The PDK used here is IHP SG13G2 with a modified .lib file: the timing, capacitance and power values were changed, while the .lef, .gds and wire RC files are unchanged. All results below are for the modified .lib, and differ from what the original PDK gives.

$ cat config.mk
export PLATFORM = ihp-sg13g2
export DESIGN_NAME = pipeline_hazard_ctrl
export DESIGN_NICKNAME = d
export VERILOG_FILES = /design/src/rtl/pipeline_pkg.sv /design/src/rtl/ctrl_decoder.sv /design/src/rtl/pipeline_hazard_ctrl.sv
export SDC_FILE = /design/constraint.sdc
export NUM_CORES = 1
export LEC_CHECK = 0
export ABC_CLOCK_PERIOD_IN_PS = 6000
export BUFFER_PORTS_ARGS = -buffer_cell sg13g2_buf_2
export CAP_MARGIN = 20
export CORE_MARGIN = 25
export CORE_UTILIZATION = 49
export CTS_CLUSTER_SIZE = 4
export DETAILED_ROUTE_END_ITERATION = 6
export LIB_FILES = /design/modified/sg13g2_stdcell_typ_1p20V_25C.lib
export PLACE_DENSITY = 0.75
export SYNTH_ARGS = -nofsm -noshare
export SYNTH_HDL_FRONTEND = slang
export SYNTH_SLANG_ARGS = --single-unit
$ cat constraint.sdc
create_clock -name clk -period 6 [get_ports clk]
set_clock_uncertainty 0.05 [all_clocks]
set_input_delay 0.6 -clock clk [delete_from_list [all_inputs] [get_ports clk]]
set_output_delay 0.6 -clock clk [all_outputs]
set_load 0.005 [all_outputs]
$ cat src/rtl/pipeline_pkg.sv
// Shared definitions for the MIPS hazard/control block: opcodes, ALUop codes,
// forwarding select codes, decoded-control and shadow-stage structures, and
// the forwarding priority helper.
package pipeline_pkg;

   localparam logic [5:0] OP_RTYPE = 6'b000000;
   localparam logic [5:0] OP_LW    = 6'b100011;
   localparam logic [5:0] OP_SW    = 6'b101011;
   localparam logic [5:0] OP_BEQ   = 6'b000100;
   localparam logic [5:0] OP_ADDI  = 6'b001000;

   typedef enum logic [1:0] {
      ALU_ADD   = 2'b00,
      ALU_SUB   = 2'b01,
      ALU_FUNCT = 2'b10
   } aluop_e;

   localparam logic [2:0] FWD_REG = 3'd0;
   localparam logic [2:0] FWD_WB  = 3'd1;
   localparam logic [2:0] FWD_MEM = 3'd2;

   // Destination/control state carried down the shadow pipeline.
   typedef struct packed {
      logic [4:0] rs;
      logic [4:0] rt;
      logic [4:0] dest;
      logic       reg_write;
      logic       mem_read;
   } stage_t;

   // Decoder output; use_rs/use_rt/is_beq feed hazard detection only.
   typedef struct packed {
      logic   reg_dst;
      logic   alu_src;
      logic   mem_read;
      logic   mem_write;
      logic   reg_write;
      logic   mem_to_reg;
      aluop_e alu_op;
      logic   use_rs;
      logic   use_rt;
      logic   is_beq;
   } ctrl_t;

   // EX/MEM wins over MEM/WB because it holds the younger result.
   function automatic logic [2:0] fwd_sel(input logic [4:0] src,
                                          input logic       mem_wr,
                                          input logic [4:0] mem_dest,
                                          input logic       wb_wr,
                                          input logic [4:0] wb_dest);
      logic [2:0] sel;
      sel = FWD_REG;
      if (src != 5'd0) begin
         if (mem_wr && (mem_dest == src))
            sel = FWD_MEM;
         else if (wb_wr && (wb_dest == src))
            sel = FWD_WB;
      end
      return sel;
   endfunction

endpackage

$ cat src/rtl/ctrl_decoder.sv
// Combinational opcode-to-control decoder.
// Ports:
//   opcode_i - ifid_ins[31:26]
//   ctrl_o   - decoded control plus source-usage/branch flags
module ctrl_decoder
   import pipeline_pkg::*;
(
   input  logic [5:0] opcode_i,
   output ctrl_t      ctrl_o
);

   always_comb begin
      ctrl_o = '0;
      case (opcode_i)
         OP_RTYPE: begin
            ctrl_o.reg_dst   = 1'b1;
            ctrl_o.reg_write = 1'b1;
            ctrl_o.alu_op    = ALU_FUNCT;
            ctrl_o.use_rs    = 1'b1;
            ctrl_o.use_rt    = 1'b1;
         end
         OP_LW: begin
            ctrl_o.alu_src    = 1'b1;
            ctrl_o.mem_read   = 1'b1;
            ctrl_o.mem_to_reg = 1'b1;
            ctrl_o.reg_write  = 1'b1;
            ctrl_o.alu_op     = ALU_ADD;
            ctrl_o.use_rs     = 1'b1;
         end
         OP_SW: begin
            ctrl_o.alu_src   = 1'b1;
            ctrl_o.mem_write = 1'b1;
            ctrl_o.alu_op    = ALU_ADD;
            ctrl_o.use_rs    = 1'b1;
            ctrl_o.use_rt    = 1'b1;
         end
         OP_BEQ: begin
            ctrl_o.alu_op = ALU_SUB;
            ctrl_o.use_rs = 1'b1;
            ctrl_o.use_rt = 1'b1;
            ctrl_o.is_beq = 1'b1;
         end
         OP_ADDI: begin
            ctrl_o.alu_src   = 1'b1;
            ctrl_o.reg_write = 1'b1;
            ctrl_o.alu_op    = ALU_ADD;
            ctrl_o.use_rs    = 1'b1;
         end
         default: ctrl_o = '0;
      endcase
   end

endmodule

$ cat src/rtl/pipeline_hazard_ctrl.sv
// Control and hazard unit for the 5-stage MIPS datapath. Decodes the IF/ID
// instruction, tracks ID/EX, EX/MEM and MEM/WB destinations in a shadow
// pipeline, and produces forwarding selects, load-use/branch stalls, branch
// redirect/flush and saturating stall/flush event counters.
// Ports:
//   clk, rst (async, active-low)
//   ifid_ins, regs_equal           - ID instruction and rs==rt comparator
//   regDst..memToReg, ALUop        - ID decoded control (zero on stall/reset)
//   pcSrc, pcWrite, ifidWrite, ifidFlush, stall_needed
//   forwardA, forwardB             - EX operand selects
//   stall_cnt, flush_cnt           - saturating event counters
module pipeline_hazard_ctrl
   import pipeline_pkg::*;
#(
   parameter int CNT_W = 16
) (
   input  logic             clk,
   input  logic             rst,
   input  logic [31:0]      ifid_ins,
   input  logic             regs_equal,
   output logic             regDst,
   output logic             ALUsrc,
   output logic             memRead,
   output logic             memWrite,
   output logic             regWrite,
   output logic             memToReg,
   output logic [1:0]       ALUop,
   output logic             pcSrc,
   output logic             pcWrite,
   output logic             ifidWrite,
   output logic             ifidFlush,
   output logic             stall_needed,
   output logic [2:0]       forwardA,
   output logic [2:0]       forwardB,
   output logic [CNT_W-1:0] stall_cnt,
   output logic [CNT_W-1:0] flush_cnt
);

   ctrl_t            dec;
   stage_t           id_stage;
   stage_t           idex_q, idex_d;
   stage_t           exmem_q, memwb_q;
   logic [CNT_W-1:0] stall_cnt_q, stall_cnt_d;
   logic [CNT_W-1:0] flush_cnt_q, flush_cnt_d;
   logic [4:0]       rs, rt, rd, dest;
   logic             load_use, br_stall, stall, taken, out_en;
   logic             unused_bits;

   ctrl_decoder u_dec (
      .opcode_i (ifid_ins[31:26]),
      .ctrl_o   (dec)
   );

   assign rs   = ifid_ins[25:21];
   assign rt   = ifid_ins[20:16];
   assign rd   = ifid_ins[15:11];
   assign dest = dec.reg_dst ? rd : rt;

   always_comb begin
      id_stage           = '0;
      id_stage.rs        = rs;
      id_stage.rt        = rt;
      id_stage.dest      = dest;
      id_stage.reg_write = dec.reg_write && (dest != 5'd0);
      id_stage.mem_read  = dec.mem_read;
   end

   assign load_use = idex_q.mem_read && (idex_q.dest != 5'd0) &&
                     ((dec.use_rs && (idex_q.dest == rs)) ||
                      (dec.use_rt && (idex_q.dest == rt)));

   // A load into $0 writes nothing, so it never holds a branch back.
   assign br_stall = dec.is_beq &&
                     ((idex_q.reg_write && ((idex_q.dest == rs) || (idex_q.dest == rt))) ||
                      (exmem_q.mem_read && (exmem_q.dest != 5'd0) &&
                       ((exmem_q.dest == rs) || (exmem_q.dest == rt))));

   assign stall  = rst && (load_use || br_stall);
   assign taken  = rst && dec.is_beq && !stall && regs_equal;
   assign out_en = rst && !stall;

   assign regDst       = out_en && dec.reg_dst;
   assign ALUsrc       = out_en && dec.alu_src;
   assign memRead      = out_en && dec.mem_read;
   assign memWrite     = out_en && dec.mem_write;
   assign regWrite     = out_en && dec.reg_write;
   assign memToReg     = out_en && dec.mem_to_reg;
   assign ALUop        = out_en ? dec.alu_op : 2'b00;
   assign pcSrc        = taken;
   assign pcWrite      = out_en;
   assign ifidWrite    = out_en;
   assign ifidFlush    = !rst || taken;
   assign stall_needed = stall;

   assign forwardA = rst ? fwd_sel(idex_q.rs, exmem_q.reg_write, exmem_q.dest,
                                   memwb_q.reg_write, memwb_q.dest) : FWD_REG;
   assign forwardB = rst ? fwd_sel(idex_q.rt, exmem_q.reg_write, exmem_q.dest,
                                   memwb_q.reg_write, memwb_q.dest) : FWD_REG;

   assign idex_d      = stall ? '0 : id_stage;
   assign stall_cnt_d = (stall && (stall_cnt_q != '1)) ? stall_cnt_q + CNT_W'(1) : stall_cnt_q;
   assign flush_cnt_d = (taken && (flush_cnt_q != '1)) ? flush_cnt_q + CNT_W'(1) : flush_cnt_q;

   always_ff @(posedge clk or negedge rst) begin
      if (!rst) begin
         idex_q      <= '0;
         exmem_q     <= '0;
         memwb_q     <= '0;
         stall_cnt_q <= '0;
         flush_cnt_q <= '0;
      end else begin
         idex_q      <= idex_d;
         exmem_q     <= idex_q;
         memwb_q     <= exmem_q;
         stall_cnt_q <= stall_cnt_d;
         flush_cnt_q <= flush_cnt_d;
      end
   end

   assign stall_cnt = stall_cnt_q;
   assign flush_cnt = flush_cnt_q;

   assign unused_bits = ^{ifid_ins[10:0], memwb_q.rs, memwb_q.rt, memwb_q.mem_read};

endmodule
$ cat ihp-sg13g2_excerpts/config.mk
# Excerpt of ihp-sg13g2/config.mk
# The design's config.mk overrides what is set with ?=.
export DONT_USE_CELLS += \
sg13g2_lgcp_1 \
sg13g2_sighold \
sg13g2_slgcp_1 \
sg13g2_dfrbp_2
export IO_PLACER_V ?= Metal2
export IO_PLACER_H ?= Metal3
export CORE_MARGIN ?= 17.5
export PLACE_DENSITY ?= 0.65
export MIN_ROUTING_LAYER    ?= Metal2
export MAX_ROUTING_LAYER    ?= Metal5
$ cat ihp-sg13g2_excerpts/tech.lef
# Excerpt of ihp-sg13g2/lef/sg13g2_tech.lef
LAYER Metal1
  TYPE ROUTING ;
  DIRECTION HORIZONTAL ;
  PITCH 0.42 ;
  WIDTH 0.16 ;
END Metal1
LAYER Metal2
  TYPE ROUTING ;
  DIRECTION VERTICAL ;
  PITCH 0.48 ;
  WIDTH 0.20 ;
END Metal2
LAYER Metal3
  TYPE ROUTING ;
  DIRECTION HORIZONTAL ;
  PITCH 0.42 ;
  WIDTH 0.20 ;
END Metal3
LAYER Metal4
  TYPE ROUTING ;
  DIRECTION VERTICAL ;
  PITCH 0.48 ;
  WIDTH 0.20 ;
END Metal4
LAYER Metal5
  TYPE ROUTING ;
  DIRECTION HORIZONTAL ;
  PITCH 0.42 ;
  WIDTH 0.20 ;
END Metal5
# Excerpt of ihp-sg13g2/lef/sg13g2_stdcell.lef
SITE CoreSite
  CLASS CORE ;
  SIZE 0.48 BY 3.78 ;
END CoreSite
$ cat ihp-sg13g2_excerpts/setRC.tcl
# Excerpt of ihp-sg13g2/setRC.tcl
# kohm/um and pF/um, for estimates until the routed wires are extracted.
set_layer_rc -layer Metal2 -resistance 2.53519E-03 -capacitance 1.69121E-04
set_layer_rc -layer Metal3 -resistance 1.54329E-03 -capacitance 1.82832E-04
set_layer_rc -layer Metal4 -resistance 6.31424E-04 -capacitance 1.66454E-04
set_layer_rc -layer Metal5 -resistance 6.84051E-04 -capacitance 8.57431E-05
set_wire_rc -signal -resistance 2.07259E-03 -capacitance 1.73072E-04
set_wire_rc -clock -resistance 2.48603E-03 -capacitance 1.44812E-04
$ cat ihp-sg13g2_excerpts/modified/cells.lib
/* Modified .lib (not the original IHP SG13G2 values) */
/* Excerpt of the modified library that the flow read. It holds, for a selection of cell families,
   the type with the most instances after synthesis of the first run. Some cells of the worst setup
   path after synthesis of the first run are included. Delay tables are given for some arcs of that
   path, cut to the rows and columns near its slews and loads. Where several tables fit an arc's
   edges, the slowest sets its delay; tables that set no delay on this path are left out. The other
   tables are samples, cut to their first index points. Other cells, attributes and tables are
   omitted. */
/* /design/modified/sg13g2_stdcell_typ_1p20V_25C.lib (modified) */
library (sg13g2_stdcell_typ_1p20V_25C) {
  delay_model : table_lookup;
  capacitive_load_unit (1,pf);
  leakage_power_unit : "1pW";
  time_unit : "1ns";
  voltage_unit : "1V";
  nom_voltage : 1.2;
  power_lut_template (POWER_7x7ds1) {
    variable_1 : input_transition_time;
    variable_2 : total_output_net_capacitance;
  }
  lu_table_template (TIMING_DELAY_7x7ds1) {
    variable_1 : input_net_transition;
    variable_2 : total_output_net_capacitance;
  }
  power_lut_template (passive_POWER_7x1ds1) {
    variable_1 : input_transition_time;
  }
  cell (sg13g2_a21oi_1) {
    area : 9.072;
    cell_leakage_power : 64.1071;
    pin (Y) {
      direction : "output";
      function : "!((A1*A2)+B1)";
    }
    pin (A1) {
      direction : "input";
      capacitance : 0.00358656;
    }
    pin (A2) {
      direction : "input";
      capacitance : 0.00362889;
    }
    pin (B1) {
      direction : "input";
      capacitance : 0.00342517;
    }
  }
  cell (sg13g2_a221oi_1) {
    area : 14.5152;
    pin (Y) {
      direction : "output";
      function : "!((A1*A2)+(B1*B2)+C1)";
      timing () {
        related_pin : "A2";
        timing_sense : negative_unate;
        timing_type : combinational;
        when : "(A1 * B1 * !B2 * !C1)";
        cell_rise (TIMING_DELAY_7x7ds1) {
          index_1 ("0.0966, 0.174, 0.3294");
          index_2 ("0.001, 0.0234");
          values ( \
            "0.229288, 0.538697", \
            "0.260953, 0.574762", \
            "0.30835, 0.63993" \
          );
        }
      }
    }
    pin (A1) {
      direction : "input";
      capacitance : 0.00353019;
    }
    pin (A2) {
      direction : "input";
      capacitance : 0.00357294;
    }
    pin (B1) {
      direction : "input";
      capacitance : 0.00348019;
    }
    pin (B2) {
      direction : "input";
      capacitance : 0.0035945;
    }
    pin (C1) {
      direction : "input";
      capacitance : 0.00339852;
    }
  }
  cell (sg13g2_and2_1) {
    area : 9.072;
    cell_leakage_power : 70.1811;
    pin (X) {
      direction : "output";
      function : "(A*B)";
      timing () {
        related_pin : "B";
        timing_sense : positive_unate;
        timing_type : combinational;
        cell_rise (TIMING_DELAY_7x7ds1) {
          index_1 ("0.0966, 0.174, 0.3294");
          index_2 ("0.001, 0.0234");
          values ( \
            "0.147584, 0.24855", \
            "0.178147, 0.280851", \
            "0.222233, 0.328596" \
          );
        }
      }
      internal_power () {
        related_pin : "B";
        rise_power (POWER_7x7ds1) {
          index_1 ("0.0186, 0.0966");
          index_2 ("0.001, 0.0234");
          values ( \
            "0.00739004, 0.00777066", \
            "0.00715689, 0.00749761" \
          );
        }
      }
    }
    pin (A) {
      direction : "input";
      capacitance : 0.00259341;
    }
    pin (B) {
      direction : "input";
      capacitance : 0.00258684;
    }
  }
  cell (sg13g2_buf_1) {
    area : 7.2576;
    cell_leakage_power : 46.3331;
    pin (X) {
      direction : "output";
      function : "A";
    }
    pin (A) {
      direction : "input";
      capacitance : 0.00215022;
    }
  }
  cell (sg13g2_buf_2) {
    area : 9.072;
    pin (X) {
      direction : "output";
      function : "A";
      timing () {
        related_pin : "A";
        timing_sense : positive_unate;
        timing_type : combinational;
        cell_rise (TIMING_DELAY_7x7ds1) {
          index_1 ("0.0186, 0.0966, 0.174");
          index_2 ("0.001, 0.0468, 0.078");
          values ( \
            "0.081299, 0.182993, 0.246452", \
            "0.135587, 0.238848, 0.302238", \
            "0.170713, 0.276122, 0.339609" \
          );
        }
      }
    }
    pin (A) {
      direction : "input";
      capacitance : 0.0024883;
    }
  }
  cell (sg13g2_dfrbpq_1) {
    area : 48.9888;
    cell_leakage_power : 321.625;
    pin (Q) {
      direction : "output";
      function : "IQ";
      timing () {
        related_pin : "CLK";
        timing_sense : non_unate;
        timing_type : rising_edge;
        cell_rise (TIMING_DELAY_7x7ds1) {
          index_1 ("0.0186, 0.0966, 0.174");
          index_2 ("0.001, 0.0234, 0.039");
          values ( \
            "0.214147, 0.303532, 0.362875", \
            "0.26562, 0.355792, 0.415294", \
            "0.300786, 0.390793, 0.450279" \
          );
        }
      }
    }
    pin (CLK) {
      direction : "input";
      capacitance : 0.00368367;
      internal_power () {
        rise_power (passive_POWER_7x1ds1) {
          index_1 ("0.0186, 0.0966, 0.174");
          values ( \
            "0.00629668, 0.00607648, 0.00609153" \
          );
        }
      }
    }
    pin (D) {
      direction : "input";
      capacitance : 0.00188809;
    }
    pin (RESET_B) {
      direction : "input";
      capacitance : 0.00676526;
    }
    ff (IQ,IQN) {
      clear : "RESET_B'";
      clocked_on : "CLK";
      next_state : "D";
    }
  }
  cell (sg13g2_inv_1) {
    area : 5.4432;
    cell_leakage_power : 39.692;
    pin (Y) {
      direction : "output";
      function : "!(A)";
      timing () {
        related_pin : "A";
        timing_sense : negative_unate;
        timing_type : combinational;
        cell_rise (TIMING_DELAY_7x7ds1) {
          index_1 ("0.0186, 0.0966");
          index_2 ("0.001, 0.0234, 0.039");
          values ( \
            "0.020976, 0.0865948, 0.1307", \
            "0.0406301, 0.129927, 0.175789" \
          );
        }
      }
    }
    pin (A) {
      direction : "input";
      capacitance : 0.00283878;
    }
  }
  cell (sg13g2_mux2_1) {
    area : 18.144;
    cell_leakage_power : 179.827;
    pin (X) {
      direction : "output";
      function : "(!S*A0)+(S*A1)";
      timing () {
        related_pin : "A0";
        timing_sense : positive_unate;
        timing_type : combinational;
        cell_rise (TIMING_DELAY_7x7ds1) {
          index_1 ("0.0186, 0.0966, 0.174");
          index_2 ("0.001, 0.0234");
          values ( \
            "0.0816506, 0.154637", \
            "0.118354, 0.191684", \
            "0.14333, 0.217583" \
          );
        }
      }
    }
    pin (A0) {
      direction : "input";
      capacitance : 0.0035313;
    }
    pin (A1) {
      direction : "input";
      capacitance : 0.00366345;
    }
    pin (S) {
      direction : "input";
      capacitance : 0.00641389;
    }
  }
  cell (sg13g2_nand3_1) {
    area : 9.072;
    pin (Y) {
      direction : "output";
      function : "!(A*B*C)";
      timing () {
        related_pin : "A";
        timing_sense : negative_unate;
        timing_type : combinational;
        cell_fall (TIMING_DELAY_7x7ds1) {
          index_1 ("0.0966, 0.174, 0.3294");
          index_2 ("0.001, 0.0234");
          values ( \
            "0.116627, 0.364696", \
            "0.143864, 0.423913", \
            "0.181685, 0.522828" \
          );
        }
      }
    }
    pin (A) {
      direction : "input";
      capacitance : 0.00351332;
    }
    pin (B) {
      direction : "input";
      capacitance : 0.00367158;
    }
    pin (C) {
      direction : "input";
      capacitance : 0.00363459;
    }
  }
  cell (sg13g2_nand4_1) {
    area : 10.8864;
    cell_leakage_power : 55.8588;
    pin (Y) {
      direction : "output";
      function : "!(A*B*C*D)";
    }
    pin (A) {
      direction : "input";
      capacitance : 0.00350266;
    }
    pin (B) {
      direction : "input";
      capacitance : 0.00367261;
    }
    pin (C) {
      direction : "input";
      capacitance : 0.00369547;
    }
    pin (D) {
      direction : "input";
      capacitance : 0.00365919;
    }
  }
  cell (sg13g2_nor2_1) {
    area : 7.2576;
    cell_leakage_power : 33.9986;
    pin (Y) {
      direction : "output";
      function : "!(A+B)";
    }
    pin (A) {
      direction : "input";
      capacitance : 0.00383126;
    }
    pin (B) {
      direction : "input";
      capacitance : 0.00367802;
    }
  }
  cell (sg13g2_nor4_1) {
    area : 10.8864;
    pin (Y) {
      direction : "output";
      function : "!(A+B+C+D)";
      timing () {
        related_pin : "A";
        timing_sense : negative_unate;
        timing_type : combinational;
        cell_rise (TIMING_DELAY_7x7ds1) {
          index_1 ("0.0186, 0.0966, 0.174");
          index_2 ("0.001, 0.0234, 0.039");
          values ( \
            "0.17844, 0.589207, 0.871594", \
            "0.217388, 0.629356, 0.912458", \
            "0.243338, 0.659092, 0.942754" \
          );
        }
      }
    }
    pin (A) {
      direction : "input";
      capacitance : 0.0037633;
    }
    pin (B) {
      direction : "input";
      capacitance : 0.00378378;
    }
    pin (C) {
      direction : "input";
      capacitance : 0.00374514;
    }
    pin (D) {
      direction : "input";
      capacitance : 0.00356906;
    }
  }
  cell (sg13g2_o21ai_1) {
    area : 9.072;
    cell_leakage_power : 53.1888;
    pin (Y) {
      direction : "output";
      function : "!((A1+A2)*B1)";
      timing () {
        related_pin : "A1";
        timing_sense : negative_unate;
        timing_type : combinational;
        cell_rise (TIMING_DELAY_7x7ds1) {
          index_1 ("0.0186, 0.0966, 0.174");
          index_2 ("0.001, 0.0234");
          values ( \
            "0.10962, 0.366748", \
            "0.156371, 0.419892", \
            "0.18677, 0.465375" \
          );
        }
      }
    }
    pin (A1) {
      direction : "input";
      capacitance : 0.00340527;
    }
    pin (A2) {
      direction : "input";
      capacitance : 0.00337401;
    }
    pin (B1) {
      direction : "input";
      capacitance : 0.00324173;
    }
  }
  cell (sg13g2_or3_1) {
    area : 12.7008;
    pin (X) {
      direction : "output";
      function : "(A+B+C)";
      timing () {
        related_pin : "A";
        timing_sense : positive_unate;
        timing_type : combinational;
        cell_rise (TIMING_DELAY_7x7ds1) {
          index_1 ("0.0966, 0.174, 0.3294, 0.6408");
          index_2 ("0.001, 0.0234");
          values ( \
            "0.113877, 0.187355", \
            "0.143898, 0.218555", \
            "0.18797, 0.265405", \
            "0.250313, 0.334909" \
          );
        }
      }
    }
    pin (A) {
      direction : "input";
      capacitance : 0.0028796;
    }
    pin (B) {
      direction : "input";
      capacitance : 0.00280567;
    }
    pin (C) {
      direction : "input";
      capacitance : 0.00266742;
    }
  }
  cell (sg13g2_or4_1) {
    area : 14.5152;
    cell_leakage_power : 71.9832;
    pin (X) {
      direction : "output";
      function : "(A+B+C+D)";
    }
    pin (A) {
      direction : "input";
      capacitance : 0.00287251;
    }
    pin (B) {
      direction : "input";
      capacitance : 0.00277184;
    }
    pin (C) {
      direction : "input";
      capacitance : 0.00273547;
    }
    pin (D) {
      direction : "input";
      capacitance : 0.00264434;
    }
  }
  cell (sg13g2_tielo) {
    area : 7.2576;
    cell_leakage_power : 41.6506;
    pin (L_LO) {
      direction : "output";
      function : "0";
    }
  }
  cell (sg13g2_xor2_1) {
    area : 14.5152;
    cell_leakage_power : 73.9268;
    pin (X) {
      direction : "output";
      function : "(A^B)";
      timing () {
        related_pin : "B";
        timing_sense : positive_unate;
        timing_type : combinational;
        when : "!A";
        cell_fall (TIMING_DELAY_7x7ds1) {
          index_1 ("0.0186, 0.0966");
          index_2 ("0.001, 0.0234, 0.039");
          values ( \
            "0.0963478, 0.168832, 0.21071", \
            "0.133492, 0.207695, 0.249931" \
          );
        }
      }
      internal_power () {
        related_pin : "B";
        rise_power (POWER_7x7ds1) {
          index_1 ("0.0186, 0.0966, 0.174");
          index_2 ("0.001, 0.0234, 0.039");
          values ( \
            "0.00423028, 0.00398102, 0.00385216", \
            "0.00381543, 0.00378238, 0.00369912", \
            "0.00372277, 0.00373538, 0.00367427" \
          );
        }
      }
    }
    pin (A) {
      direction : "input";
      capacitance : 0.00545801;
    }
    pin (B) {
      direction : "input";
      capacitance : 0.00487883;
    }
  }
}
Results with the modified .lib:
; ---- Word level (Yosys, flattened, before mapping)
; Cells that the tools add are included.
[totals]
regBits = 62
input_bits = 35
output_inout_bits = 51
wordCells = 89
[classes]
n_addsub = 2
n_eq_ne = 14
n_mux = 19
n_reduce_logical = 42
[ops]
columns = operator, count
row1 = 5-bit equality test, 8
row2 = 16-bit by 1-bit adder with 16-bit output (second input constant), 2
row3 = 16-bit inequality test (second input constant), 2
row4 = 1-bit logical AND, 25
row5 = 5-bit nonzero test, 5
row6 = 17-bit two-way mux, 1
row7 = 6-bit equality test (second input constant), 2
row8 = 1-bit two-way mux, 9
row9 = 3-bit two-way mux, 3
row10 = 3-bit one-hot mux with 3 select lines, 1
row11 = 3-bit OR reduction, 3
row12 = 2-bit two-way mux, 4
row13 = 6-bit by 3-bit equality test with 1-bit output (second input constant), 1
row14 = 6-bit by 4-bit equality test with 1-bit output (second input constant), 1
row15 = 6-bit zero test, 1
row16 = 1-bit logical OR, 6
row17 = 5-bit two-way mux, 1
row18 = 1-bit zero test, 2

; ---- Depth between registers and ports, before layout
; Gate-level depths: netlist of the first run.
[depth]
ltp_word = 12
depth_mapped = 9
mapped_depth_nobuf = 8

; ---- Hierarchy
; A second synthesis of the first run with hierarchy kept.
[unflattened]
cells_unflattened = 347
area_unflattened_um2 = 5992.8
[by_module_without_submodules]
columns = mod, n_inst, cells_each, area_per_inst_um2, seq_area_each_um2
row1 = pipeline_hazard_ctrl, 1, 325, 5807.7, 3037.3
row2 = ctrl_decoder, 1, 22, 185.1, 0.0

; ---- Worst setup path before layout of the first run
; Ideal clock, no wire load.
[synth_timing]
kind = input to output
from = input ifid_ins[21]
to = output stall_needed
t_arrival_ps = 2276
t_required_ps = 5350
setup_slack_ps = 3074
stages = 8
n_path_buf = 2
path_cell_list = xor2_1 nor4_1 nand3_1 a221oi_1 or3_1 buf_2 and2_1 buf_2
[synth_between]
elab_chain_len = 7
elab_cells_between_ends = 13
cone_classes = 2 x eq/ne / 11 x reduce/logical
[synth_lines]
columns = item, line_no
row1 = start: declaration, pipeline_hazard_ctrl.sv:19  ; input logic [31:0] ifid_ins,
row2 = 5-bit equality test (on tied branches), "pipeline_hazard_ctrl.sv:69, pipeline_hazard_ctrl.sv:74, pipeline_hazard_ctrl.sv:76"
row3 = 1-bit logical OR (on tied branches), "pipeline_hazard_ctrl.sv:74, pipeline_hazard_ctrl.sv:76"
row4 = 1-bit logical AND (on tied branches), "pipeline_hazard_ctrl.sv:74, pipeline_hazard_ctrl.sv:75"
row5 = 1-bit logical OR, pipeline_hazard_ctrl.sv:74  ; ((idex_q.reg_write && ((idex_q.dest == rs) || (idex_q.dest == rt))) ||
row6 = 1-bit logical AND, pipeline_hazard_ctrl.sv:73  ; assign br_stall = dec.is_beq &&
row7 = 1-bit logical OR *, pipeline_hazard_ctrl.sv:78  ; assign stall = rst && (load_use || br_stall);
row8 = 1-bit logical AND *, pipeline_hazard_ctrl.sv:78
row9 = end: declaration, pipeline_hazard_ctrl.sv:32  ; output logic stall_needed,
; Every way passes the cells marked *; elsewhere a longest branch is shown, timed or not.

; ---- Final worst setup path of the first run
[layout_timing]
from = register idex_q[3] in the netlist's numbering
to = output regDst
[layout_between]
elab_chain_len = 10
elab_cells_between_ends = 17
cone_classes = 2 x eq/ne / 15 x reduce/logical
[layout_lines]
columns = item, line_no
row1 = start: declaration, pipeline_hazard_ctrl.sv:41  ; stage_t idex_q, idex_d;
row2 = start signal: assignment, pipeline_hazard_ctrl.sv:112  ; idex_q <= idex_d;
row3 = 5-bit equality test (on tied branches), "pipeline_hazard_ctrl.sv:69, pipeline_hazard_ctrl.sv:74, pipeline_hazard_ctrl.sv:70"
row4 = 1-bit logical OR, pipeline_hazard_ctrl.sv:74
row5 = 1-bit logical AND, pipeline_hazard_ctrl.sv:74
row6 = 1-bit logical OR, pipeline_hazard_ctrl.sv:74
row7 = 1-bit logical AND, pipeline_hazard_ctrl.sv:73
row8 = 1-bit logical OR *, pipeline_hazard_ctrl.sv:78
row9 = 1-bit logical AND *, pipeline_hazard_ctrl.sv:78
row10 = 1-bit zero test *, pipeline_hazard_ctrl.sv:80  ; assign out_en = rst && !stall;
row11 = 1-bit logical AND *, pipeline_hazard_ctrl.sv:80
row12 = 1-bit logical AND *, pipeline_hazard_ctrl.sv:82  ; assign regDst = out_en && dec.reg_dst;
row13 = end: declaration, pipeline_hazard_ctrl.sv:21  ; output logic regDst,
; Marked as above.

; ---- Cells and area after synthesis of the first run, for the excerpt's cell types
[synth_cell_usage]
columns = lib_cell, count, area_um2
row1 = dfrbpq_1, 62, 3037.3
row2 = xor2_1, 39, 566.1
row3 = nor2_1, 20, 145.2
row4 = and2_1, 18, 163.3
row5 = nand4_1, 15, 163.3
row6 = nand3_1, 15, 136.1
row7 = nor4_1, 12, 130.6
row8 = buf_1, 10, 72.6
row9 = o21ai_1, 9, 81.6
row10 = or4_1, 7, 101.6
row11 = a21oi_1, 7, 63.5
row12 = inv_1, 7, 38.1
row13 = mux2_1, 4, 72.6
row14 = buf_2, 3, 27.2
row15 = a221oi_1, 2, 29.0
row16 = or3_1, 1, 12.7
row17 = tielo, 1, 7.3
row18 = other types (15), 94, 1059.5
row19 = total, 326, 5907.6

; ---- Slew, load and delay along the worst setup path after synthesis of the first run
; Ideal clock, no wire load.
[synth_launch]
kind = input to output
port_arrival_ns = 0.6000
[synth_path_arcs]
columns = lib_cell, pins, edges, input_slew_ns, output_load_pF, cell_delay_ns
row1 = xor2_1, B->X, fall->fall, 0.0000, 0.0038, 0.0965
row2 = nor4_1, A->Y, fall->rise, 0.0609, 0.0074, 0.3170
row3 = nand3_1, A->Y, rise->fall, 0.2878, 0.0070, 0.2586
row4 = a221oi_1, A2->Y, fall->rise, 0.2083, 0.0057, 0.3381
row5 = or3_1, A->X, rise->rise, 0.2409, 0.0025, 0.1681
row6 = buf_2, A->X, rise->rise, 0.0325, 0.0363, 0.1697
row7 = and2_1, B->X, rise->rise, 0.1217, 0.0025, 0.1644
row8 = buf_2, A->X, rise->rise, 0.0393, 0.0314, 0.1636
[synth_path_end]
t_arrival_ns = 2.2759
t_required_ns = 5.3500
setup_slack_ns = 3.0741

Results with the modified .lib:
==> summary.txt, run 1 <==
status - finished with violations
failing checks - max-fanout violations
hold depth - 0
clock buffer depth - 2
Metal2 Use GR - 0.154
leak pwr - 212 nW
Slew Limit Fails - 0
Gate power share - 0.063
total core area - 11500 sq um
wire length of the first global-routing pass - 17.9 mm
Crit. End Element - output port
antenna viol nets, final - 0
Pre-antenna DRT Iters - 4
critical path class - reg2out
CP required - 5.35 ns
FF-to-FF Start - idex_q[3]
CTS resizes - 0
Max Cap Viol - 0
Hold Slack - 0.272 ns
ANT cells - 0
initial core utilization - 0.512
post-route setup TNS - 0 ns
Post-layout nets - 458
die area - 25500 sq um
drt total wl - 11.3 mm
most common cell in the netlist - dfrbpq_1
CTS sink count - 62
Post-CTS Hold Fix Bufs - 0
dominant cell type by area after synthesis - dfrbpq_1
Net Switching - 0.160 mW
antenna violations before repair - 0
slew margin rel. - 0.719
total CTS buffers - 17
FILL cells - 617
Vias/cell - 6.16
Metal3 WL - 5.09 mm
Hold/Removal Path Class - reg2reg
max-fanout violation count - 1
number of port buffers - 72
mapped cell area - 5910 sq um
r2r endpoint - stall_cnt[6]
busiest layer in global routing - Metal2
Clock power frac - 0.412
final core occ - 0.608
clock transition at the registers of the reported paths - 0.05 ns
Tot GR Track Use - 0.0623
Well Taps - 0
sequential power share - 0.524
startpoint types - register
# IOs - 86
post-CTS setup buffers - 0
Finished Layout Cells - 423
switching share of power - 0.257
die width - 160 um
Peak supply drop - 0.543 mV
WL/cell - 26.7 um
RSZ-0062 raised after global routing - false
Finish-stage setup viols - 0
die height - 160 um
post-synthesis register bit count - 62
synth top area cells - dfrbpq_1 51%, xor2_1 9.6%, xnor2_1 6.4%
design internal power - 0.464 mW
DR WL Metal4 - 160 um
commonest cells in the synthesized netlist - 62 x dfrbpq_1, 39 x xor2_1, 26 x xnor2_1
vias - 2606
mean area per synthesized cell - 18.1 sq um
Multi-input gate area - 2710 sq um
Hold Startpoint - idex_q[0]
largest net degree at the start of global routing - 17
Metal4 Usage GRT - 0
H-tree depth - 4
Tcrit/Tclk final - 0.636
Final Hold Fails - 0
Residual DRC - 0
DP Cell Count - 404
CTS Root Cell - buf_4
Worst Reg-to-Reg Cells - 8
wire length on Metal2 - 6.03 mm
Reg area - 3040 sq um
reg2reg setup slack - 3.07 ns
Worst EP arrival - 3.16 ns
fin crit period - 3.81 ns
layout cell share with drive strength beyond 1 - 0.222
pwr/cell area - 89.0 nW/um^2
vias in the first global route - 2743
ys flop type - dfrbpq_1
Metal3 Use GR - 0.101
Cell Rows - 28
Synth warnings - 1
CP Max Fanout - 7
slew at the pin closest to its max-slew limit - 0.705 ns
Pwr Total - 0.624 mW
Peak Freq - 262 MHz
gr ovfl total - 0
DP HPWL - 8.97 mm
Yosys top cell area share - 0.514
area overhead of the layout relative to synthesis - 18.7%
Post-Synthesis Cells - 326
gp weighted congestion - 0.560
Worst-Skew Late Latency - 0.50 ns
CTS tree - done
hold endpoint - exmem_q[0]
Distinct cells, synth - 32
sequential-to-total area share from yosys stat - 0.514
initial drt markers - 128
area by class of cell:
class | count | share of cell area
Clock buffer | 19 | 0.0600
Inverter | 7 | 0.00543
Multi-Input combinational cell | 242 | 0.387
Sequential cell | 62 | 0.433
Tie cell | 2 | 0.00207
Timing Repair Buffer | 91 | 0.113
worst max-delay path: stages, from the launching register on:
cell and delay, ns:
dfrbpq_1 0.31, xor2_1 0.15, nor4_1 0.46, nand3_1 0.33
a221oi_1 0.41, or4_1 0.31, inv_1 0.16, buf_1 0.24
and2_1 0.18, buf_2 0.13
power by group through the flow:
| stage | combinational, mW | clock [mW] | sequential (mW) |
|---|---|---|---|
| after detailed placement | 0.0393 | 0 | 0.332 |
| after global placement | 0.0382 | 0 | 0.332 |
| after floorplan | 0.0192 | 0 | 0.330 |
| after global routing | 0.0448 | 0.281 | 0.328 |
| final | 0.0395 | 0.257 | 0.327 |
| after CTS | 0.0395 | 0.263 | 0.327 |
through the flow:
stage | setup slack [ns] | cell area (sq um)
after CTS | 2.23 | 7010
final | 2.19 | 7010
after global placement | 2.41 | 6590
after floorplan | 3.07 | 5910
after detailed placement | 2.37 | 6590
after global routing | 1.88 | 7010
cells in the final DEF (no fill, tap or decap), types with 10 or more instances in the layout:
| cell type | n |
|---|---|
| and2_1 | 18 |
| nor4_1 | 12 |
| nand3_1 | 15 |
| xnor2_1 | 26 |
| xor2_1 | 39 |
| buf_1 | 19 |
| nor2_1 | 20 |
| buf_8 | 16 |
| nand4_1 | 15 |
| dfrbpq_1 | 62 |
| buf_2 | 72 |
| nor3_1 | 18 |
| nand2_1 | 13 |
| and3_1 | 10 |
state kept, by name, indices dropped and copies added (netlist names):
signal and flops:
exmem_q 7, flush_cnt 16, idex_q 17, memwb_q 6
stall_cnt 16
routing by layer:
| layer | vias up | share of wire |
|---|---|---|
| Metal2 | 1185 | 0.53 |
| Metal3 | 44 | 0.45 |
| Metal5 | - | 0 |
| Metal4 | 0 | 0.014 |
| Metal1 | 1377 | - |
logic make-up after synthesis:
| kind of cell | share of synthesized area |
|---|---|
| AO/OA/AOI/OAI | 0.0399 |
| XOR/XNOR | 0.160 |
| buffers and inverters | 0.0258 |
| flip-flops | 0.514 |
| multiplexers | 0.0123 |
| other | 0.00123 |
| AND/OR/NAND/NOR | 0.247 |
worst max-delay path by stage:
stage	startpoint	slack (ns)	to
global route	idex_q[2]	1.88	ALUop[1]
global placement	ifid_ins[21]	2.41	regDst
floorplan	ifid_ins[21]	3.07	stall_needed
detailed placement	ifid_ins[21]	2.37	ALUop[1]
finish	idex_q[3]	2.19	regDst
CTS	idex_q[3]	2.23	ALUop[1]
No activity file was read; power rests on OpenSTA's default activity.
==> run 2: changes to the inputs <==
Settings changed: ABC_CLOCK_PERIOD_IN_PS 6000 to 3200, PLACE_DENSITY 0.75 to 0.78.
Clock period 6 ns to 3.2 ns, I/O delays scaled along.
Results with the modified .lib:
==> summary.txt, run 2 (synthesized netlist as in run 1, its figures left out) <==
Tot GR Track Use - 0.0622 (-0.000153)
leak pwr - 206 nW (-2.9%)
max-fanout violation count - 1 (unchanged)
reg2reg setup slack - 0.31 ns (-2.76 ns)
Hold/Removal Path Class - in2reg
hold depth - 2 (+2)
clock transition at the registers of the reported paths - 0.05 ns (about the same)
CTS tree - done
most common cell after layout, fill and taps aside - buf_2
initial drt markers - 163 (+27%)
DP Cell Count - 405 (+0.25%)
Reg with most FFs - idex_q
die area - 25500 sq um (unchanged)
Cell Rows - 28 (unchanged)
drt total wl - 11.4 mm (+1.4%)
ANT cells - 0 (unchanged)
antenna violations before repair - 0 (unchanged)
r2r endpoint - stall_cnt[11]
CTS sink count - 62 (unchanged)
Worst EP arrival - 2.59 ns (-0.57 ns)
critical path class - reg2out
wire length of the first global-routing pass - 17.7 mm (-1.3%)
Tcrit/Tclk final - 0.925
layout cell share with drive strength beyond 1 - 0.239 (+0.0164)
cell area after layout - 7250 sq um (+3.4%)
Well Taps - 0 (unchanged)
Clock power frac - 0.408 (-0.004)
Gate power share - 0.069 (+0.006)
antenna viol nets, final - 0 (unchanged)
pwr/cell area - 162 nW/um^2 (+82%)
Peak Freq - 338 MHz
die width - 160 um (unchanged)
Net Switching - 0.299 mW (+86%)
DP HPWL - 8.90 mm (-0.79%)
slew at the pin closest to its max-slew limit - 0.683 ns (-0.0222 ns)
switching share of power - 0.254 (-0.00235)
WL/cell - 26.0 um (-2.6%)
DP Area - 6600 sq um (+0.14%)
FILL cells - 582 (-5.7%)
die height - 160 um (unchanged)
Finish-stage setup viols - 0 (unchanged)
clock buffer depth - 2 (unchanged)
Vias/cell - 5.98 (-2.9%)
Peak supply drop - 1.14 mV (+110%)
sequential power share - 0.523 (about the same)
Crit. End Element - output port
gr ovfl total - 0 (unchanged)
Post-layout nets - 475 (+3.7%)
Final Hold Fails - 0 (unchanged)
Residual DRC - 0 (unchanged)
CP Max Fanout - 4 (-3)
gp weighted congestion - 0.547 (-2.2%)
CTS Root Cell - buf_4
total core area - 11500 sq um (unchanged)
initial core utilization - 0.512 (unchanged)
largest net degree at the start of global routing - 17 (unchanged)
Worst-Skew Late Latency - 0.50 ns (about the same)
design internal power - 0.874 mW (+89%)
failing checks - max-fanout violations
area overhead of the layout relative to synthesis - 22.7%
slew margin rel. - 0.728 (+0.00886)
vias - 2631 (+0.96%)
max FFs per register - 17 (unchanged)
RSZ-0062 raised after global routing - true
FF-to-FF Start - idex_q[4]
total CTS buffers - 17 (unchanged)
hold endpoint - idex_q[11]
# IOs - 86 (unchanged)
CP required - 2.83 ns (-2.52 ns)
most frequent cells in the layout - 73 x buf_2, 59 x dfrbpq_1, 39 x xor2_1, 27 x buf_1, 26 x xnor2_1
Pre-antenna DRT Iters - 4 (unchanged)
number of port buffers - 72 (unchanged)
startpoint types - register
fin crit period - 2.96 ns
Worst Reg-to-Reg Cells - 9 (+1)
Hold Startpoint - ifid_ins[20]
status - finished with violations
Max Cap Viol - 0 (unchanged)
Slew Limit Fails - 0 (unchanged)
Hold Slack - 0.0739 ns (-0.198 ns)
vias in the first global route - 2669 (-2.7%)
H-tree depth - 4 (unchanged)
final core occ - 0.629 (+0.0206)
Finished Layout Cells - 440 (+4.0%)
## run 2: cell count changes in the layout (fill, tap and decap cells not counted), sizes merged
| cell | before | now |
|---|---|---|
| buf | 110 | 122 |
| dlygate4sd3 | 0 | 5 |
## run 2: metrics by stage
| step | total power [mW] | TNS (ns) | setup WS [ns] |
|---|---|---|---|
| floorplan | 0.654 | 0 | 0.817 |
| global placement | 0.693 | 0 | 0.227 |
| detailed placement | 0.696 | 0 | 0.111 |
| CTS | 1.18 | 0 | 0.0223 |
| global route | 1.23 | -0.0529 | -0.0217 |
| finish | 1.17 | 0 | 0.241 |
## run 2: critical path: stages, from the launching register on
cell and delay (ns):
dfrbpq_2 0.27, buf_1 0.14, or4_1 0.25, o21ai_1 0.27
or4_1 0.18, a22oi_1 0.16, or4_1 0.30, buf_1 0.16
nor4_1 0.16, buf_2 0.20
## run 2: power groups by stage
stage               combinational (mW)  sequential (mW)  clock, mW
global placement                0.0709            0.622          0
floorplan                       0.0359            0.618          0
detailed placement              0.0730            0.623          0
global route                    0.0907            0.616      0.527
CTS                             0.0744            0.614      0.488
finish                          0.0805            0.614      0.478
## run 2: layer usage
metal,vias up,routed length (um),global-route usage
Metal1,1410,-,-
Metal4,0,233,0
Metal5,-,0,0
Metal2,1173,6130,0.157
Metal3,48,5060,0.0980
## run 2: timing repair
item / 4_1_cts / 5_1_grt
pin swaps: 1 / 6
hold buffers: 0 / 5
gates resized for setup: 1 / 10
endpoints found under the hold margin: 0 / 5
setup buffers: 2 / 10
endpoints found under the setup margin: 5 / 11
## run 2: how the worst max path moves through the flow
stage	start	endpoint	slack, ns	cells past startpoint
finish	idex_q[4]	ALUsrc	0.24	9
floorplan	ifid_ins[31]	stall_cnt[10]	0.82	8
detailed placement	ifid_ins[31]	stall_cnt[11]	0.11	9
global placement	ifid_ins[31]	stall_cnt[12]	0.23	9
global route	idex_q[4]	ALUop[1]	-0.02	9
CTS	idex_q[2]	ifidFlush	0.02	8
## run 2: layout make-up
type	instances	area, sq um	area share
clock buffer	19	421	0.0581
sequential	62	3040	0.420
tie	2	14.5	0.00200
timing repair buffer	108	1000	0.138
multi-input combinational	242	2730	0.377
inverter	7	39.9	0.00551
==> run 3: changes to the inputs <==
Settings changed: MAX_ROUTING_LAYER set to Metal4.
Results with the modified .lib:
==> summary.txt, run 3 (synthesized netlist as in run 1, its figures left out) <==
max-fanout violation count - 1 (unchanged)
CTS tree - done
antenna violations before repair - 0 (unchanged)
Worst-Skew Late Latency - 0.50 ns (about the same)
gr ovfl total - 0 (unchanged)
clock transition at the registers of the reported paths - 0.05 ns (about the same)
number of port buffers - 72 (unchanged)
Hold/Removal Path Class - in2reg
initial drt markers - 152 (-6.7%)
Finish-stage setup viols - 0 (unchanged)
Well Taps - 0 (unchanged)
failing checks - max-fanout violations
die width - 160 um (unchanged)
reg2reg setup slack - 0.34 ns (+0.03 ns)
CP Max Fanout - 4 (unchanged)
Gate power share - 0.069 (about the same)
H-tree depth - 4 (unchanged)
Final Hold Fails - 0 (unchanged)
wire length of the first global-routing pass - 17.8 mm (+0.29%)
Peak supply drop - 1.14 mV (about the same)
critical path class - reg2out
startpoint types - register
most frequent cells in the layout - 73 x buf_2, 59 x dfrbpq_1, 39 x xor2_1, 27 x buf_1, 26 x xnor2_1
Reg with most FFs - idex_q
Peak Freq - 338 MHz (about the same)
design internal power - 0.874 mW (about the same)
Cell Rows - 28 (unchanged)
die height - 160 um (unchanged)
Tot GR Track Use - 0.0860 (+0.0238)
Worst Reg-to-Reg Cells - 9 (unchanged)
Clock power frac - 0.408 (about the same)
most common cell after layout, fill and taps aside - buf_2
total core area - 11500 sq um (unchanged)
post-route setup TNS - 0 ns (unchanged)
clock buffer depth - 2 (unchanged)
Crit. End Element - output port
sequential power share - 0.524 (about the same)
# IOs - 86 (unchanged)
status - finished with violations
r2r endpoint - stall_cnt[11]
die area - 25500 sq um (unchanged)
antenna viol nets, final - 0 (unchanged)
gp weighted congestion - 0.681 (+24%)
Slew Limit Fails - 0 (unchanged)
vias in the first global route - 2675 (+0.22%)
CTS Root Cell - buf_4
Max Cap Viol - 0 (unchanged)
Vias/cell - 5.97 (-0.15%)
hold depth - 2 (unchanged)
Post-layout nets - 474 (-0.21%)
WL/cell - 26.0 um (+0.20%)
max FFs per register - 17 (unchanged)
drt total wl - 11.4 mm (about the same)
Post-Place Worst Slack - 0.111 ns (unchanged)
DP HPWL - 8.90 mm (unchanged)
slew at the pin closest to its max-slew limit - 0.675 ns (-0.00777 ns)
Tcrit/Tclk final - 0.925 (about the same)
switching share of power - 0.254 (about the same)
layout cell share with drive strength beyond 1 - 0.239 (+0.000544)
vias - 2621 (-0.38%)
FF-to-FF Start - idex_q[4]
Residual DRC - 0 (unchanged)
worst setup path startpoint - idex_q[3]
slew margin rel. - 0.731 (+0.00310)
ANT cells - 0 (unchanged)
area overhead of the layout relative to synthesis - 22.5%
largest net degree at the start of global routing - 17 (unchanged)
Hold Startpoint - ifid_ins[24]
setup slack after layout - 0.239 ns (-0.00157 ns)
CP Capture Point - regDst
CP required - 2.83 ns (about the same)
Pre-antenna DRT Iters - 4 (unchanged)
pwr/cell area - 162 nW/um^2 (+0.16%)
CTS sink count - 62 (unchanged)
Net Switching - 0.298 mW (about the same)
Worst EP arrival - 2.59 ns (about the same)
initial core utilization - 0.512 (unchanged)
total CTS buffers - 17 (unchanged)
leak pwr - 206 nW (about the same)
fin crit period - 2.96 ns (+0.00157 ns)
-- run 3: power groups by stage --
stage	Sequential [mW]	Clock (mW)	Combinational (mW)
6_report	0.614	0.478	0.0804
5_1_grt	0.616	0.526	0.0904
4_1_cts	0.614	0.488	0.0744
3_5_place_dp	0.623	0	0.0730
3_3_place_gp	0.622	0	0.0709
2_1_floorplan	0.618	0	0.0359
-- run 3: worst min-delay path by stage --
stage                  to  slack [ns]
6_report       idex_q[15]        0.04
5_1_grt        idex_q[15]      -0.007
4_1_cts        idex_q[16]        0.02
3_5_place_dp   exmem_q[0]        0.24
3_3_place_gp   exmem_q[0]        0.25
2_1_floorplan  exmem_q[0]        0.22
-- run 3: final cells by class --
type | instances | area, sq um
Fill cell | 586 | 4300
Sequential cell | 62 | 3040
Multi-Input combinational cell | 242 | 2730
Timing Repair Buffer | 107 | 985
Clock buffer | 19 | 421
Inverter | 7 | 39.9
Tie cell | 2 | 14.5
-- run 3: critical path, cell delays in order (launching register included) --
cell and delay, ns:
dfrbpq_2 0.28, xor2_1 0.15, nor4_2 0.31, nand3_1 0.28
a221oi_1 0.37, or4_1 0.26, buf_1 0.15, inv_2 0.05
and2_1 0.12, buf_2 0.12
-- run 3: per-stage QoR --
step	power, mW	hold slack, ns	instance area (sq um)	std cells	util
global route	1.23	-0.00712	7230	439	0.627
detailed placement	0.696	0.243	6600	405	0.572
global placement	0.693	0.246	6600	405	0.572
CTS	1.18	0.0152	7050	426	0.611
finish	1.17	0.0399	7230	439	0.627
floorplan	0.654	0.222	5910	327	-
-- run 3: routing by layer --
| metal | GRT usage | routed length (um) |
|---|---|---|
| Metal2 | 0.158 | 6200 |
| Metal3 | 0.0968 | 5080 |
| Metal4 | 0 | 146 |
| Metal5 | - | 0 |
-- run 3: repair_timing --
item,4_1_cts,5_1_grt
gates cloned,0,0
gates resized for setup,1,10
hold endpoints to repair,0,4
setup endpoints to repair,5,11
pin swaps,1,6
setup buffers,2,10
hold buffers,0,4
